$ cat config.mk
export PLATFORM = asap7
export DESIGN_NAME = spi_fifo_drain_flat
export DESIGN_NICKNAME = d
export VERILOG_FILES = /design/src/rtl/spi_fifo_drain_if.sv /design/src/rtl/spi_fifo_drain.sv /design/src/flat_wrapper.sv
export SDC_FILE = /design/constraint.sdc
export NUM_CORES = 1
export LEC_CHECK = 0
export ABC_AREA = 1
export CORE_MARGIN = 1.5
export CORE_UTILIZATION = 45
export CORNER = TC
export DETAILED_ROUTE_END_ITERATION = 7
export DONT_BUFFER_PORTS = 1
export SLEW_MARGIN = 20
export SYNTH_ARGS = -nofsm -noshare
export SYNTH_HDL_FRONTEND = slang
export SYNTH_SLANG_ARGS = --single-unit
$ cat constraint.sdc
# times in ps, capacitances in fF
create_clock -name rd_clk -period 310 [get_ports rd_clk]
set_clock_uncertainty 10 [all_clocks]
set_input_delay 31 -clock rd_clk [delete_from_list [all_inputs] [get_ports rd_clk]]
set_output_delay 31 -clock rd_clk [all_outputs]
set_load 10 [all_outputs]
$ cat src/rtl/spi_fifo_drain_if.sv
// FIFO read port, SPI pins and response strobe for spi_fifo_drain.
// The master modport is the drain's view; slave is the FIFO/SPI-device side.
interface spi_fifo_drain_if #(parameter int DATA_WIDTH = 41);
  logic                  spi_enable;
  logic                  fifo_empty;
  logic                  fifo_rd_en;
  logic [DATA_WIDTH-1:0] fifo_rd_data;
  logic                  spi_sclk;
  logic                  spi_cs_n;
  logic                  spi_mosi;
  logic                  spi_miso;
  logic [31:0]           resp_data;
  logic                  resp_valid;
  logic                  busy;

  modport master (
    input  spi_enable, fifo_empty, fifo_rd_data, spi_miso,
    output fifo_rd_en, spi_sclk, spi_cs_n, spi_mosi, resp_data, resp_valid, busy
  );

  modport slave (
    output spi_enable, fifo_empty, fifo_rd_data, spi_miso,
    input  fifo_rd_en, spi_sclk, spi_cs_n, spi_mosi, resp_data, resp_valid, busy
  );
endinterface

$ cat src/rtl/spi_fifo_drain.sv
// Pops command words from the read side of the AHB-to-SPI FIFO and plays each out as an
// SPI mode-0 frame, MSB first. Define SPI_LOOPBACK_EN to feed rx from spi_mosi instead of spi_miso.
module spi_fifo_drain #(
  parameter int DATA_WIDTH = 41,
  parameter int CLK_DIV    = 4,
  parameter int CS_GAP     = 2
) (
  input logic           rd_clk,
  input logic           rd_rst_n,
  spi_fifo_drain_if.master bus
);
  localparam int              CW       = $clog2(DATA_WIDTH + 1);
  localparam logic [CW-1:0]   LAST_BIT = CW'(DATA_WIDTH);
  localparam logic [7:0]      DIV_END  = 8'(CLK_DIV - 1);
  localparam logic [7:0]      GAP_END  = 8'(CS_GAP - 1);

  typedef enum logic [2:0] {IDLE, POP, LOAD, SHIFT, GAP} state_t;

  state_t                state;
  logic [DATA_WIDTH-1:0] shift_reg;
  logic [31:0]           rx_reg;
  logic                  cmd_rw;
  logic [CW-1:0]         bit_cnt;
  logic [7:0]            div_cnt;
  logic [7:0]            gap_cnt;
  logic                  rd_en, sclk, cs_n, mosi, resp_valid, busy;
  logic [31:0]           resp_data;
  logic                  rx_bit;

`ifdef SPI_LOOPBACK_EN
  assign rx_bit = mosi;
`else
  assign rx_bit = bus.spi_miso;
`endif

  always_ff @(posedge rd_clk or negedge rd_rst_n) begin
    if (!rd_rst_n) begin
      state      <= IDLE;
      shift_reg  <= '0;
      rx_reg     <= '0;
      cmd_rw     <= 1'b0;
      bit_cnt    <= '0;
      div_cnt    <= '0;
      gap_cnt    <= '0;
      rd_en      <= 1'b0;
      sclk       <= 1'b0;
      cs_n       <= 1'b1;
      mosi       <= 1'b0;
      resp_data  <= '0;
      resp_valid <= 1'b0;
      busy       <= 1'b0;
    end else begin
      rd_en      <= 1'b0;
      resp_valid <= 1'b0;
      case (state)
        IDLE: if (bus.spi_enable && !bus.fifo_empty) begin
          rd_en <= 1'b1;
          busy  <= 1'b1;
          state <= POP;
        end
        POP: state <= LOAD;
        LOAD: begin
          shift_reg <= bus.fifo_rd_data;
          cmd_rw    <= bus.fifo_rd_data[DATA_WIDTH-1];
          mosi      <= bus.fifo_rd_data[DATA_WIDTH-1];
          cs_n      <= 1'b0;
          bit_cnt   <= '0;
          div_cnt   <= '0;
          state     <= SHIFT;
        end
        SHIFT: begin
          // Final low phase has elapsed once sclk is back low with every bit sampled.
          if (!sclk && bit_cnt == LAST_BIT) begin
            cs_n    <= 1'b1;
            mosi    <= 1'b0;
            gap_cnt <= '0;
            state   <= GAP;
            if (!cmd_rw) begin
              resp_valid <= 1'b1;
              resp_data  <= rx_reg;
            end
          end else if (div_cnt == DIV_END) begin
            div_cnt <= '0;
            if (!sclk) begin
              sclk    <= 1'b1;
              rx_reg  <= {rx_reg[30:0], rx_bit};
              bit_cnt <= bit_cnt + 1'b1;
            end else begin
              sclk <= 1'b0;
              if (bit_cnt != LAST_BIT) begin
                shift_reg <= {shift_reg[DATA_WIDTH-2:0], shift_reg[DATA_WIDTH-1]};
                mosi      <= shift_reg[DATA_WIDTH-2];
              end
            end
          end else begin
            div_cnt <= div_cnt + 8'd1;
          end
        end
        GAP: begin
          if (gap_cnt == GAP_END) begin
            busy  <= 1'b0;
            state <= IDLE;
          end else begin
            gap_cnt <= gap_cnt + 8'd1;
          end
        end
        default: state <= IDLE;
      endcase
    end
  end

  assign bus.fifo_rd_en = rd_en;
  assign bus.spi_sclk   = sclk;
  assign bus.spi_cs_n   = cs_n;
  assign bus.spi_mosi   = mosi;
  assign bus.resp_data  = resp_data;
  assign bus.resp_valid = resp_valid;
  assign bus.busy       = busy;
endmodule

$ cat src/flat_wrapper.sv
// flat-port wrapper written by rule: the top's interface ports become plain ports
module spi_fifo_drain_flat 
#(
  parameter int DATA_WIDTH = 41,
  parameter int CLK_DIV    = 4,
  parameter int CS_GAP     = 2
)
  (rd_clk, rd_rst_n, bus_spi_enable, bus_fifo_empty, bus_fifo_rd_data, bus_spi_miso, bus_fifo_rd_en, bus_spi_sclk, bus_spi_cs_n, bus_spi_mosi, bus_resp_data, bus_resp_valid, bus_busy);
  spi_fifo_drain_if #(.DATA_WIDTH(DATA_WIDTH)) bus_i ();
  input logic rd_clk;
  input logic rd_rst_n;
  input wire logic [$bits(bus_i.spi_enable)-1:0] bus_spi_enable;
  input wire logic [$bits(bus_i.fifo_empty)-1:0] bus_fifo_empty;
  input wire logic [$bits(bus_i.fifo_rd_data)-1:0] bus_fifo_rd_data;
  input wire logic [$bits(bus_i.spi_miso)-1:0] bus_spi_miso;
  output wire logic [$bits(bus_i.fifo_rd_en)-1:0] bus_fifo_rd_en;
  output wire logic [$bits(bus_i.spi_sclk)-1:0] bus_spi_sclk;
  output wire logic [$bits(bus_i.spi_cs_n)-1:0] bus_spi_cs_n;
  output wire logic [$bits(bus_i.spi_mosi)-1:0] bus_spi_mosi;
  output wire logic [$bits(bus_i.resp_data)-1:0] bus_resp_data;
  output wire logic [$bits(bus_i.resp_valid)-1:0] bus_resp_valid;
  output wire logic [$bits(bus_i.busy)-1:0] bus_busy;
  assign bus_i.spi_enable = bus_spi_enable;
  assign bus_i.fifo_empty = bus_fifo_empty;
  assign bus_i.fifo_rd_data = bus_fifo_rd_data;
  assign bus_i.spi_miso = bus_spi_miso;
  assign bus_fifo_rd_en = bus_i.fifo_rd_en;
  assign bus_spi_sclk = bus_i.spi_sclk;
  assign bus_spi_cs_n = bus_i.spi_cs_n;
  assign bus_spi_mosi = bus_i.spi_mosi;
  assign bus_resp_data = bus_i.resp_data;
  assign bus_resp_valid = bus_i.resp_valid;
  assign bus_busy = bus_i.busy;
  spi_fifo_drain #(.DATA_WIDTH(DATA_WIDTH), .CLK_DIV(CLK_DIV), .CS_GAP(CS_GAP)) u_core (.rd_clk(rd_clk), .rd_rst_n(rd_rst_n), .bus(bus_i));
endmodule
==> results of run 1 <==
-- area by class of cell --
| type | count | area (um2) |
|---|---|---|
| clock inverters | 11 | 1.24 |
| multi-input cells | 477 | 47.8 |
| inverters | 98 | 4.36 |
| clock buffers | 21 | 4.13 |
| repair buffers | 177 | 15.0 |
| well taps | 114 | 3.32 |
| flip-flops and latches | 137 | 51.9 |
| fillers | 1211 | 105 |
| tie cells | 137 | 5.99 |
-- cells by family (layout without fill, tap and decap cells) --
group                  after synthesis  count (layout)  share of synthesized area, %
XOR/XNOR                            13              13                          1.92
AO/OA/AOI/OAI                      226             226                          21.5
AND/OR/NAND/NOR                    238             238                          20.5
other                                1             137                        0.0402
buffers and inverters              141             307                          8.29
flip-flops                         137             137                          47.8
-- synth_stat cells, drive strengths merged --
library cell,instances,area [um2]
OR3,4,0.350
INV,98,4.34
AOI21,8,0.933
XOR2,9,1.44
BUF,43,4.67
AND2,7,0.612
NAND3,8,1.28
XNOR2,4,0.642
DFFASRHQN,137,51.9
OAI21,85,9.91
NOR2,98,8.86
OAI22,8,1.17
AND3,2,0.175
OA21,3,0.306
NOR3,4,0.642
AO21,121,10.9
NAND2,113,10.2
AND4,2,0.204
AOI211,1,0.175
TIEHI,1,0.0437
-- worst max-delay path by stage --
stage | slack [ps] | start | end
2_1_floorplan | 15 | u_core.state[1] | u_core.shift_reg[10]
3_3_place_gp | 4 | u_core.state[1] | u_core.div_cnt[2]
3_5_place_dp | -0.4 | u_core.state[1] | u_core.div_cnt[2]
4_1_cts | 0.9 | u_core.state[1] | u_core.div_cnt[2]
5_1_grt | -3 | u_core.state[1] | u_core.shift_reg[31]
6_report | 8 | u_core.state[1] | u_core.shift_reg[27]
-- metal layers --
layer / wire length (um) / vias to the layer above / GRT usage, %
M1: - / 2835 / -
M2: 781 / 4121 / 17.1
M3: 1010 / 338 / 14.7
M4: 143 / 67 / 1.90
M5: 76 / 0 / 2.31
M6: 0 / 0 / 0
M7: 0 / - / 0
-- placed cells by master (no fill, tap or decap), types with 20 or more instances in the layout --
master	count
BUFx3	22
TIEHIx1	137
AO21x1	101
BUFx2	141
DFFASRHQNx1	137
AO21x2	20
NOR2x1	93
INVx1	95
NAND2x1	107
BUFx10	21
OAI21x1	85
-- metrics by stage --
step | setup slack, ps | instances | setup TNS, ps | hold WS, ps
2_1_floorplan | 15.1 | 892 | 0 | -5.67
3_3_place_gp | 4.37 | 993 | 0 | 4.79
3_5_place_dp | -0.405 | 993 | -0.405 | 3.99
4_1_cts | 0.860 | 1168 | 0 | 1.50
5_1_grt | -2.75 | 1172 | -7.19 | 0.793
6_report | 7.56 | 1172 | 0 | 5.46
-- timing repair --
item	4_1_cts	5_1_grt
setup endpoints to repair	0	55
hold buffers	143	0
hold endpoints to repair	184	0
setup buffers	0	2
-- power groups by stage --
stage               Clock (uW)  Combinational (uW)  Sequential [uW]
floorplan                    0                31.3              359
global placement             0                32.2              360
detailed placement           0                32.7              360
CTS                        529                71.6              352
global route               545                81.1              352
finish                     519                76.1              352
-- worst min-delay path, delay by kind of cell --
| family | cells | cell delay (ps) |
|---|---|---|
| buffers and inverters | 3 | 49 |
| AO/OA/AOI/OAI | 2 | 23 |
| AND/OR/NAND/NOR | 1 | 9 |
==> results_tabular.tex, run 1 <==
\begin{tabular}{lr}
\hline
Metric & Value \\
\hline
\multicolumn{2}{l}{\textbf{Die}} \\
\quad Die Area & 344 um2 \\
\quad Overall die height & approximately 19 um \\
\quad Count of boundary I/O pins & 84 \\
\quad Width of the die & 18.5 um \\
\quad Row cnt & between 50 and 60 \\
\quad Placeable core area & $\sim$240 um2 \\
\quad Initial Utilization & about 46\% \\
\multicolumn{2}{l}{\textbf{Cells and area}} \\
\quad Ratio of cells with drive above 1 in the final layout & 25.1\% \\
\quad Final core utilization & between 50\% and 60\% \\
\quad Number of antenna repair diodes & 0 \\
\quad Synth-to-layout area growth & 23.1\% \\
\quad Final net count & 1091 \\
\quad Flip-flop count of the largest register after layout & 41 \\
\quad Design Area, Final & 134 um2 \\
\multicolumn{2}{l}{\textbf{Synth}} \\
\quad Synth Instances & 756 \\
\quad Post-synth cell types & 30 \\
\quad Sequential-to-total area share from yosys stat & 47.8\% \\
\quad Average instance area after synthesis & 0.144 um2 \\
\quad Cell Area, Synth & 109 um2 \\
\quad Flip-flop and latch count after synthesis & 137 \\
\quad Synthesis warning total & 1 \\
\multicolumn{2}{l}{\textbf{Worst setup path}} \\
\quad RR Endpoint & u\_core.shift\_reg[27] \\
\quad Crit Path Category & reg2reg \\
\quad Startpoint Class & flip-flop \\
\quad Flop2flop setup slack & 8 ps \\
\quad Critical path endpoint category & flip-flop \\
\quad CP cell instances & NOR2x2, NAND2x2, INVx4, BUFx10, NOR2x1, BUFx2, AO21x1, OAI21x1 \\
\quad Start of the worst register-to-register path & u\_core.state[1] \\
\quad Crit path largest cell delay & 74 ps \\
\quad R2r worst-path depth & 8 \\
\quad Data required time at the worst endpoint & approximately 360 ps \\
\quad Arrival time at the worst endpoint & about 350 ps \\
\quad Number of logic stages on the critical path including buffering & 8 \\
\quad Buffers plus inverters on the worst setup path & 3 \\
\quad CP delay by family, top & buffers and inverters \\
\quad Crit path max-delay cell type & DFFASRHQNx1 \\
\quad Worst-path maximum fanout & 38 \\
\multicolumn{2}{l}{\textbf{Power and ir drop}} \\
\quad Cell area power density & $\sim$7000 nW/um2 \\
\quad Fraction of power spent switching nets & 28.9\% \\
\quad Fraction of power consumed by sequential logic & 37.2\% \\
\quad Clock Power Share & 54.8\% \\
\quad VDD IR-drop max & 0.00366 V \\
\quad Int Power & between 600 and 700 uW \\
\quad Total design power & between 900 and 1000 uW \\
\quad Net switching power of the design & 273 uW \\
\quad Static Leakage & around 0.11 uW \\
\quad Power share of the combinational group & 8.0\% \\
\multicolumn{2}{l}{\textbf{Clock network}} \\
\quad Clock network latency to the later pin of the worst-skew pair & 83 ps \\
\quad CTS tree & done \\
\quad Clock slew at the register clock pins of the worst setup and hold paths & 16 ps \\
\quad Clock Root Buffer & BUFx4 \\
\quad Number of H-tree levels & 4 \\
\quad Bufs on Longest Clock Path & 2 \\
\quad \# clock sinks & 137 \\
\quad Total clock buffers created by CTS & 17 \\
\multicolumn{2}{l}{\textbf{STA}} \\
\quad Period Utilization, post-route & 97.6\% \\
\quad Final setup viols & 0 \\
\quad Hold Fails Final Rpt & 0 \\
\quad Slew HR & 63.9\% \\
\quad Final count of pins violating max slew & 0 \\
\quad Worst-margin pin slew & between 100 and 150 ps \\
\quad Unrepaired setup endpoints after global routing & yes \\
\quad Maximum clock frequency & 3.31 GHz \\
\quad Min Tclk post-route & slightly above 300 ps \\
\multicolumn{2}{l}{\textbf{Run}} \\
\quad \# Max-Cap Violations & 0 \\
\multicolumn{2}{l}{\textbf{Worst hold path}} \\
\quad Type of the tightest min-delay check & in2reg \\
\quad Hold Path Depth & 6 \\
\quad Hold EP & u\_core.shift\_reg[22] \\
\quad Start point of the worst min-delay path & bus\_fifo\_rd\_data[22] \\
\multicolumn{2}{l}{\textbf{Detailed routing}} \\
\quad Routed via count divided by cell count & 6.28 \\
\quad Avg WL per Cell & $\sim$1.7 um \\
\quad Number of vias after detailed routing & 7361 \\
\quad Routed WL & 2020 um \\
\quad First-pass DRT Iterations & 4 \\
\quad Remaining design rule violation count & 0 \\
\quad Detail Route Antenna Nets & 0 \\
\quad Initial drt markers & 170 \\
\multicolumn{2}{l}{\textbf{GRT}} \\
\quad Maximum number of pins on one net before global-route repair & 137 \\
\quad Wire length of the first global-routing pass & 3360 um \\
\quad Vias in the first global route & 7083 \\
\quad Overall Global Routing Usage & 7.34\% \\
\quad Leftover overflow at the end of global routing & 0 \\
\multicolumn{2}{l}{\textbf{Place}} \\
\quad Last weighted congestion value of the routability-driven placer & 0.540 \\
\quad Half-perimeter wire length after placement & about 1300 um \\
\quad Count of input and output buffers & 0 \\
\quad Placed Instance Area & 117 um2 \\
\multicolumn{2}{l}{\textbf{Outcome}} \\
\quad Run status & finished, final reports clean \\
\hline
\end{tabular}
Power figures use the tool's default switching activity.
==> inputs of run 2 (changes only) <==
--- a/config.mk
+++ b/config.mk
@@ -6,5 +6,5 @@
 export NUM_CORES = 1
 export LEC_CHECK = 0
-export ABC_AREA = 1
+export ABC_AREA = 0
 export CORE_MARGIN = 1.5
 export CORE_UTILIZATION = 45
==> constraint.sdc (replaced) <==
# times in ps, capacitances in fF
create_clock -name rd_clk -period 310 [get_ports rd_clk]
set_clock_uncertainty 10 [all_clocks]
set_input_delay 46.5 -clock rd_clk [delete_from_list [all_inputs] [get_ports rd_clk]]
set_output_delay 46.5 -clock rd_clk [all_outputs]
set_load 10 [all_outputs]
==> run 2 against run 1 <==
  * Highest routed layer unchanged
  * The run now ends with setup timing unresolved
  * Clock power fell by 2%
  * Wire length is 5.9% lower
  * Largest power group unchanged
  * Core utilization is 0.21 points higher
==> results_tabular.tex, run 2 <==
\begin{tabular}{lr}
\hline
Metric & Value \\
\hline
\multicolumn{2}{l}{\textbf{Worst setup path}} \\
\quad Crit path capture & u\_core.shift\_reg[16] \\
\quad Crit path largest cell delay & just over 80 ps \\
\quad Startpoint Class & flip-flop \\
\quad Critical path endpoint category & flip-flop \\
\quad CP cell instances & OR3x2, BUFx24, OR2x2, OA211x2, AOI21x1 \\
\quad Flop2flop setup slack & -4 ps \\
\quad Arrival time at the worst endpoint & 366 ps \\
\quad Crit path max-delay cell type & DFFASRHQNx1 \\
\quad R2r worst-path depth & 5 \\
\quad Data required time at the worst endpoint & 362 ps \\
\quad Crit Path Category & reg2reg \\
\quad Start of the worst register-to-register path & u\_core.state[0] \\
\quad Critical Path Source & u\_core.state[0] \\
\quad RR Endpoint & u\_core.shift\_reg[16] \\
\quad Worst-path maximum fanout & 45 \\
\multicolumn{2}{l}{\textbf{STA}} \\
\quad Maximum clock frequency & roughly 3.2 GHz \\
\quad Final setup viols & 6 \\
\quad Slew HR & 57.5\% \\
\quad Period Utilization, post-route & 101\% \\
\quad WHS & 4.10 ps \\
\quad Min Tclk post-route & 314 ps \\
\quad Worst-margin pin slew & 136 ps \\
\quad Final count of pins violating max slew & 0 \\
\quad Fin worst setup slack & -3.57 ps \\
\quad Hold Fails Final Rpt & 0 \\
\quad Setup TNS & -13.0 ps \\
\multicolumn{2}{l}{\textbf{Die}} \\
\quad Width of the die & around 18 um \\
\quad Initial Utilization & 45.8\% \\
\quad Overall die height & 18.1 um \\
\quad Placeable core area & 223 um2 \\
\quad Die Area & between 300 and 400 um2 \\
\quad Row cnt & 55 \\
\quad Count of boundary I/O pins & 84 \\
\multicolumn{2}{l}{\textbf{Clock network}} \\
\quad Clock slew at the register clock pins of the worst setup and hold paths & 16 ps \\
\quad Bufs on Longest Clock Path & 2 \\
\quad Total clock buffers created by CTS & 17 \\
\quad CTS tree & done \\
\quad Clock network latency to the later pin of the worst-skew pair & 83 ps \\
\quad Clock Root Buffer & BUFx4 \\
\quad \# clock sinks & around 140 \\
\quad Number of H-tree levels & 4 \\
\multicolumn{2}{l}{\textbf{Detailed routing}} \\
\quad Remaining design rule violation count & 0 \\
\quad Avg WL per Cell & about 1.8 um \\
\quad Routed wire length on M4 & 131 um \\
\quad Number of vias after detailed routing & 6838 \\
\quad Routed WL & about 1900 um \\
\quad First-pass DRT Iterations & 3 \\
\quad Sum of M3 wire segment lengths after detailed routing & between 900 and 1000 um \\
\quad Detail Route Antenna Nets & 0 \\
\quad Initial drt markers & 158 \\
\quad Total routed wire length on the M2 layer & 731 um \\
\quad Routed via count divided by cell count & 6.56 \\
\multicolumn{2}{l}{\textbf{Outcome}} \\
\quad Run status & finished with violations \\
\quad Violations in the final reports & setup timing \\
\multicolumn{2}{l}{\textbf{Cells and area}} \\
\quad Flip-flop count of the largest register after layout & 41 \\
\quad Final net count & 965 \\
\quad Filler instances & 1159 \\
\quad Commonest cells after routing, fill and taps aside & DFFASRHQNx1 (137), TIEHIx1 (137), AOI21x1 (108) \\
\quad Synth-to-layout area growth & 22.9\% \\
\quad Area of the multi-input gates & about 44 um2 \\
\quad Ratio of cells with drive above 1 in the final layout & 39.3\% \\
\quad Register cell area after layout & 51.9 um2 \\
\quad Number of antenna repair diodes & 0 \\
\quad Final core utilization & between 50\% and 60\% \\
\quad Count of placed standard cells in the final layout, fillers left out & 1042 \\
\multicolumn{2}{l}{\textbf{Power and ir drop}} \\
\quad VDD IR-drop max & $\sim$0.0032 V \\
\quad Fraction of power consumed by sequential logic & a little under two fifths \\
\quad Cell area power density & 7430 nW/um2 \\
\quad Fraction of power spent switching nets & 27.7\% \\
\quad Net switching power of the design & 258 uW \\
\quad Power share of the combinational group & 7.5\% \\
\quad Clock Power Share & a little over half \\
\quad Int Power & 675 uW \\
\quad Static Leakage & 0.102 uW \\
\multicolumn{2}{l}{\textbf{Synth}} \\
\quad Main synth FF type & DFFASRHQNx1 \\
\quad Synth area leader & DFFASRHQNx1 \\
\quad Synth Instances & 663 \\
\quad Synthesis warning total & 1 \\
\quad Flip-flop and latch count after synthesis & 137 \\
\quad Top cells by instance count after synthesis & DFFASRHQNx1 (137), AOI21x1 (108), AND2x2 (78) \\
\quad Cell with the most instances after synthesis & DFFASRHQNx1 \\
\quad Area contributors post-synth & DFFASRHQNx1 (51\%), AOI21x1 (12\%), AND2x2 (6.7\%), OA211x2 (4.9\%), NAND2x1 (4.3\%) \\
\quad Average instance area after synthesis & around 0.15 um2 \\
\quad Sequential-to-total area share from yosys stat & 50.8\% \\
\quad Post-synth cell types & 38 \\
\quad Cell Area, Synth & 102 um2 \\
\quad Async set or reset register ratio after synthesis & 100\% \\
\quad Area fraction of the dominant cell type after synthesis & around half \\
\multicolumn{2}{l}{\textbf{Place}} \\
\quad Last weighted congestion value of the routability-driven placer & 0.525 \\
\quad Placed insts & 909 \\
\quad Half-perimeter wire length after placement & $\sim$1300 um \\
\quad Count of input and output buffers & 0 \\
\quad Place WS & 1.00 ps \\
\multicolumn{2}{l}{\textbf{GRT}} \\
\quad Maximum number of pins on one net before global-route repair & 134 \\
\quad Overall Global Routing Usage & 7.28\% \\
\quad Leftover overflow at the end of global routing & 0 \\
\quad Vias in the first global route & about 6.6k \\
\quad Wire length of the first global-routing pass & 3150 um \\
\multicolumn{2}{l}{\textbf{Run}} \\
\quad \# Max-Cap Violations & 0 \\
\multicolumn{2}{l}{\textbf{Worst hold path}} \\
\quad Type of the tightest min-delay check & in2async \\
\hline
\end{tabular}
run 2: kinds of logic (layout without fill, tap and decap cells):
kind of cell | after synthesis | count (layout) | share of synthesized area, %
and+or+nand+nor | 219 | 219 | 19.2
AOI/OAI and AO/OA | 203 | 203 | 23.1
DFF | 137 | 137 | 50.8
buffers and inverters | 99 | 232 | 6.25
xor gates and xnor gates | 4 | 4 | 0.628
other | 1 | 137 | 0.0428
run 2: power by group through the flow:
stage	Clock [uW]	Sequential, uW	Combinational [uW]
6_report	509	354	70.3
5_1_grt	533	354	75.0
4_1_cts	516	354	68.1
3_5_place_dp	0	361	41.9
3_3_place_gp	0	361	41.2
2_1_floorplan	0	360	40.3
run 2: metal layers:
metal	track usage, %	part of all wire, %	vias up
M1	-	-	2596
M2	16.3	39	3876
M3	15.0	51	309
M4	2.15	6.9	57
M5	2.19	3.2	0
M6	0	0	0
M7	0	0	-
run 2: how the worst min path moves through the flow:
stage | from | to | slack, ps | depth (start not counted)
6_report | rd_rst_n | u_core.rx_reg[19] | 4 | 4
3_5_place_dp | rd_rst_n | u_core.bus.resp_data[20] | 21 | 0
2_1_floorplan | rd_rst_n | u_core.bus.spi_cs_n | 10 | 0
4_1_cts | bus_fifo_rd_data[12] | u_core.shift_reg[12] | 9 | 5
5_1_grt | rd_rst_n | u_core.shift_reg[28] | 3 | 4
3_3_place_gp | rd_rst_n | u_core.bus.resp_data[20] | 21 | 0
run 2: layout make-up:
cell class | count | share of cell area, %
sequential | 137 | 41.4
multi-input combinational | 426 | 34.9
timing repair buffer | 142 | 10.1
tie | 137 | 4.77
clock buffer | 23 | 3.46
tap | 110 | 2.55
inverter | 58 | 2.07
clock inverter | 9 | 0.755
run 2: metrics by stage:
stage | total power (uW) | instance area [um2]
3_5_place_dp | 403 | 112
3_3_place_gp | 403 | 112
6_report | 933 | 126
2_1_floorplan | 401 | 108
5_1_grt | 962 | 126
4_1_cts | 938 | 125
run 2: critical path: cells and delay by family (launching register included):
family	cells	cell delay (ps)
AOI/OAI and AO/OA	2	50
buffers and inverters	1	35
DFF	1	83
and+or+nand+nor	2	93
run 2: what timing repair did:
| item | in CTS | in global routing |
|---|---|---|
| hold buffers | 96 | 1 |
| setup buffers | 0 | 3 |
| endpoints found under the setup margin | 0 | 62 |
| endpoints found under the hold margin | 184 | 25 |
==> inputs of run 3 (changes only) <==
Settings changed: CAP_MARGIN from default to 0, CORE_ASPECT_RATIO from default to 1.2.
Clock period 310 ps to 390 ps, I/O delays scaled along.
==> run 3 against run 2 <==
  * Global-route usage shrank 0.26 points
  * Sequential share of layout area grew 2.3 points
  * Critical endpoint is now u_core.shift_reg[28]
  * Clock power is 18% lower
  * Flip-flop and latch count unchanged
  * Hold slack improved by 1.1 ps
  * Setup slack better by 40 ps
  * The flow now finishes without violations
  * Critical path type unchanged
==> results_tabular.tex, run 3 (synthesized netlist as in run 2, its figures left out) <==
\begin{tabular}{lr}
\hline
Metric & Value \\
\hline
\multicolumn{2}{l}{\textbf{Detailed routing}} \\
\quad Detail Route Antenna Nets & 0 \\
\quad Initial drt markers & around 190 \\
\quad Routed wire length on M4 & between 100 and 150 um \\
\quad Avg WL per Cell & between 1.5 and 2 um \\
\quad First-pass DRT Iterations & 4 \\
\quad Routed WL & 1860 um \\
\quad Routed via count divided by cell count & 6.69 \\
\quad Total routed wire length on the M2 layer & 752 um \\
\quad Sum of M3 wire segment lengths after detailed routing & 924 um \\
\quad Remaining design rule violation count & 0 \\
\quad Number of vias after detailed routing & 6538 \\
\multicolumn{2}{l}{\textbf{Worst setup path}} \\
\quad Arrival time at the worst endpoint & around 400 ps \\
\quad Worst-path maximum fanout & just over 40 \\
\quad Critical path endpoint category & flip-flop \\
\quad Crit Path Category & reg2reg \\
\quad Start of the worst register-to-register path & u\_core.div\_cnt[4] \\
\quad Startpoint Class & flip-flop \\
\quad Critical Path Source & u\_core.div\_cnt[4] \\
\quad Data required time at the worst endpoint & around 440 ps \\
\multicolumn{2}{l}{\textbf{STA}} \\
\quad Final count of pins violating max slew & 0 \\
\quad WHS & 5.23 ps \\
\quad Slew HR & 59.8\% \\
\quad Final setup viols & 0 \\
\quad Min Tclk post-route & about 350 ps \\
\quad Unrepaired setup endpoints after global routing & no \\
\quad Period Utilization, post-route & 90.7\% \\
\quad Hold Fails Final Rpt & 0 \\
\quad Setup TNS & 0 ps \\
\quad Worst-margin pin slew & roughly 130 ps \\
\quad Maximum clock frequency & 2.83 GHz \\
\multicolumn{2}{l}{\textbf{Cells and area}} \\
\quad Commonest cells after routing, fill and taps aside & DFFASRHQNx1 (137), TIEHIx1 (137), AOI21x1 (108) \\
\quad Synth-to-layout area growth & 16.5\% \\
\quad Number of antenna repair diodes & 0 \\
\quad Flip-flop count of the largest register after layout & 41 \\
\quad Count of placed standard cells in the final layout, fillers left out & 977 \\
\quad Filler instances & approximately 1.1k \\
\quad Final net count & 890 \\
\quad Ratio of cells with drive above 1 in the final layout & 33.8\% \\
\multicolumn{2}{l}{\textbf{Place}} \\
\quad Last weighted congestion value of the routability-driven placer & 0.550 \\
\quad Count of input and output buffers & 0 \\
\quad Half-perimeter wire length after placement & 1250 um \\
\quad Placed insts & 894 \\
\multicolumn{2}{l}{\textbf{Die}} \\
\quad Count of boundary I/O pins & 84 \\
\quad Initial Utilization & 46.0\% \\
\quad Placeable core area & 222 um2 \\
\quad Width of the die & 16.8 um \\
\quad Overall die height & 19.5 um \\
\quad Row cnt & 60 \\
\quad Die Area & 327 um2 \\
\multicolumn{2}{l}{\textbf{Clock network}} \\
\quad Setup Fix Bufs, Post-CTS & 0 \\
\quad CTS tree & done \\
\quad Number of H-tree levels & 4 \\
\quad Clock Root Buffer & BUFx4 \\
\quad Total clock buffers created by CTS & 17 \\
\quad Bufs on Longest Clock Path & 2 \\
\quad Clock network latency to the later pin of the worst-skew pair & 84 ps \\
\quad Clock slew at the register clock pins of the worst setup and hold paths & 18 ps \\
\quad \# clock sinks & 137 \\
\multicolumn{2}{l}{\textbf{Outcome}} \\
\quad Run status & finished, final reports clean \\
\multicolumn{2}{l}{\textbf{Run}} \\
\quad \# Max-Cap Violations & 0 \\
\multicolumn{2}{l}{\textbf{GRT}} \\
\quad Overall Global Routing Usage & 7.02\% \\
\quad Vias in the first global route & roughly 6.3k \\
\quad Leftover overflow at the end of global routing & 0 \\
\quad Wire length of the first global-routing pass & between 3000 and 4000 um \\
\quad Maximum number of pins on one net before global-route repair & between 100 and 150 \\
\multicolumn{2}{l}{\textbf{Power and ir drop}} \\
\quad VDD IR-drop max & $\sim$0.0028 V \\
\quad Cell area power density & 6290 nW/um2 \\
\quad Static Leakage & 0.0883 uW \\
\multicolumn{2}{l}{\textbf{Worst hold path}} \\
\quad Type of the tightest min-delay check & in2reg \\
\quad Start point of the worst min-delay path & bus\_fifo\_rd\_data[9] \\
\hline
\end{tabular}
## run 3: changes by cell type in the layout (fill, tap and decap cells not counted), moves of 3 or more
cell    before  now
BUFx6f      12    5
BUFx3       28   10
INVx3        7    3
BUFx2       97   49
INVx6        0    3
## run 3: worst max-delay path, cell delays in order, from the launching register on
cell and delay, ps:
DFFASRHQNx1 77, AND4x1 45, AND3x1 31, OA211x2 59, NOR2x1 24, BUFx6f 43, AOI21x1 24
## run 3: path summary, 6_finish.rpt
| path | end | slack [ps] | cells past startpoint |
|---|---|---|---|
| max reg2reg | u_core.shift_reg[28] | 36 | 6 |
| max in group asynchronous | u_core.gap_cnt[5] | 247 | 5 |
| min reg2reg | u_core.bus.resp_data[31] | 42 | 1 |
| min in group asynchronous | u_core.shift_reg[28] | 12 | 4 |
| max | u_core.shift_reg[28] | 36 | 6 |
| min | u_core.shift_reg[9] | 5 | 4 |
## run 3: area by class of cell
cell class / count / area (um2) / area share [%]
tie: 137 / 5.99 / 5.04
timing repair buffer: 67 / 5.99 / 5.04
multi-input combinational: 426 / 43.8 / 36.8
inverter: 58 / 2.58 / 2.17
tap: 120 / 3.50 / 2.94
clock buffer: 21 / 4.13 / 3.47
clock inverter: 11 / 1.05 / 0.882
sequential: 137 / 51.9 / 43.6
## run 3: where the power goes
| group | leakage, uW | total [uW] | switching (uW) | internal [uW] |
|---|---|---|---|---|
| Sequential | 0.0216 | 281 | 6.34 | 275 |
| Clock | 0.00740 | 415 | 182 | 233 |
| Combinational | 0.0593 | 53.2 | 29.4 | 23.7 |
| Total | 0.0883 | 749 | 218 | 531 |
## run 3: what timing repair did
item | CTS | global route
hold endpoints to repair | 184 | 57
endpoints found under the setup margin | 0 | 0
hold buffers | 48 | 2
## run 3: layer usage
layer	up-vias	share of wire, %	track usage, %
M1	2446	-	-
M2	3730	40	16.5
M3	299	50	13.8
M4	63	6.8	2.21
M5	0	3.2	2.02
M6	0	0	0
M7	-	0	0
## run 3: stage by stage
stage / setup WS (ps) / util [%] / area [um2] / power, uW
2_1_floorplan: 71.4 / - / 108 / 319
3_3_place_gp: 51.1 / 49.3 / 110 / 320
3_5_place_dp: 44.3 / 49.3 / 110 / 321
4_1_cts: 43.2 / 53.3 / 118 / 751
5_1_grt: 28.1 / 53.6 / 119 / 772
6_report: 36.4 / 53.6 / 119 / 749
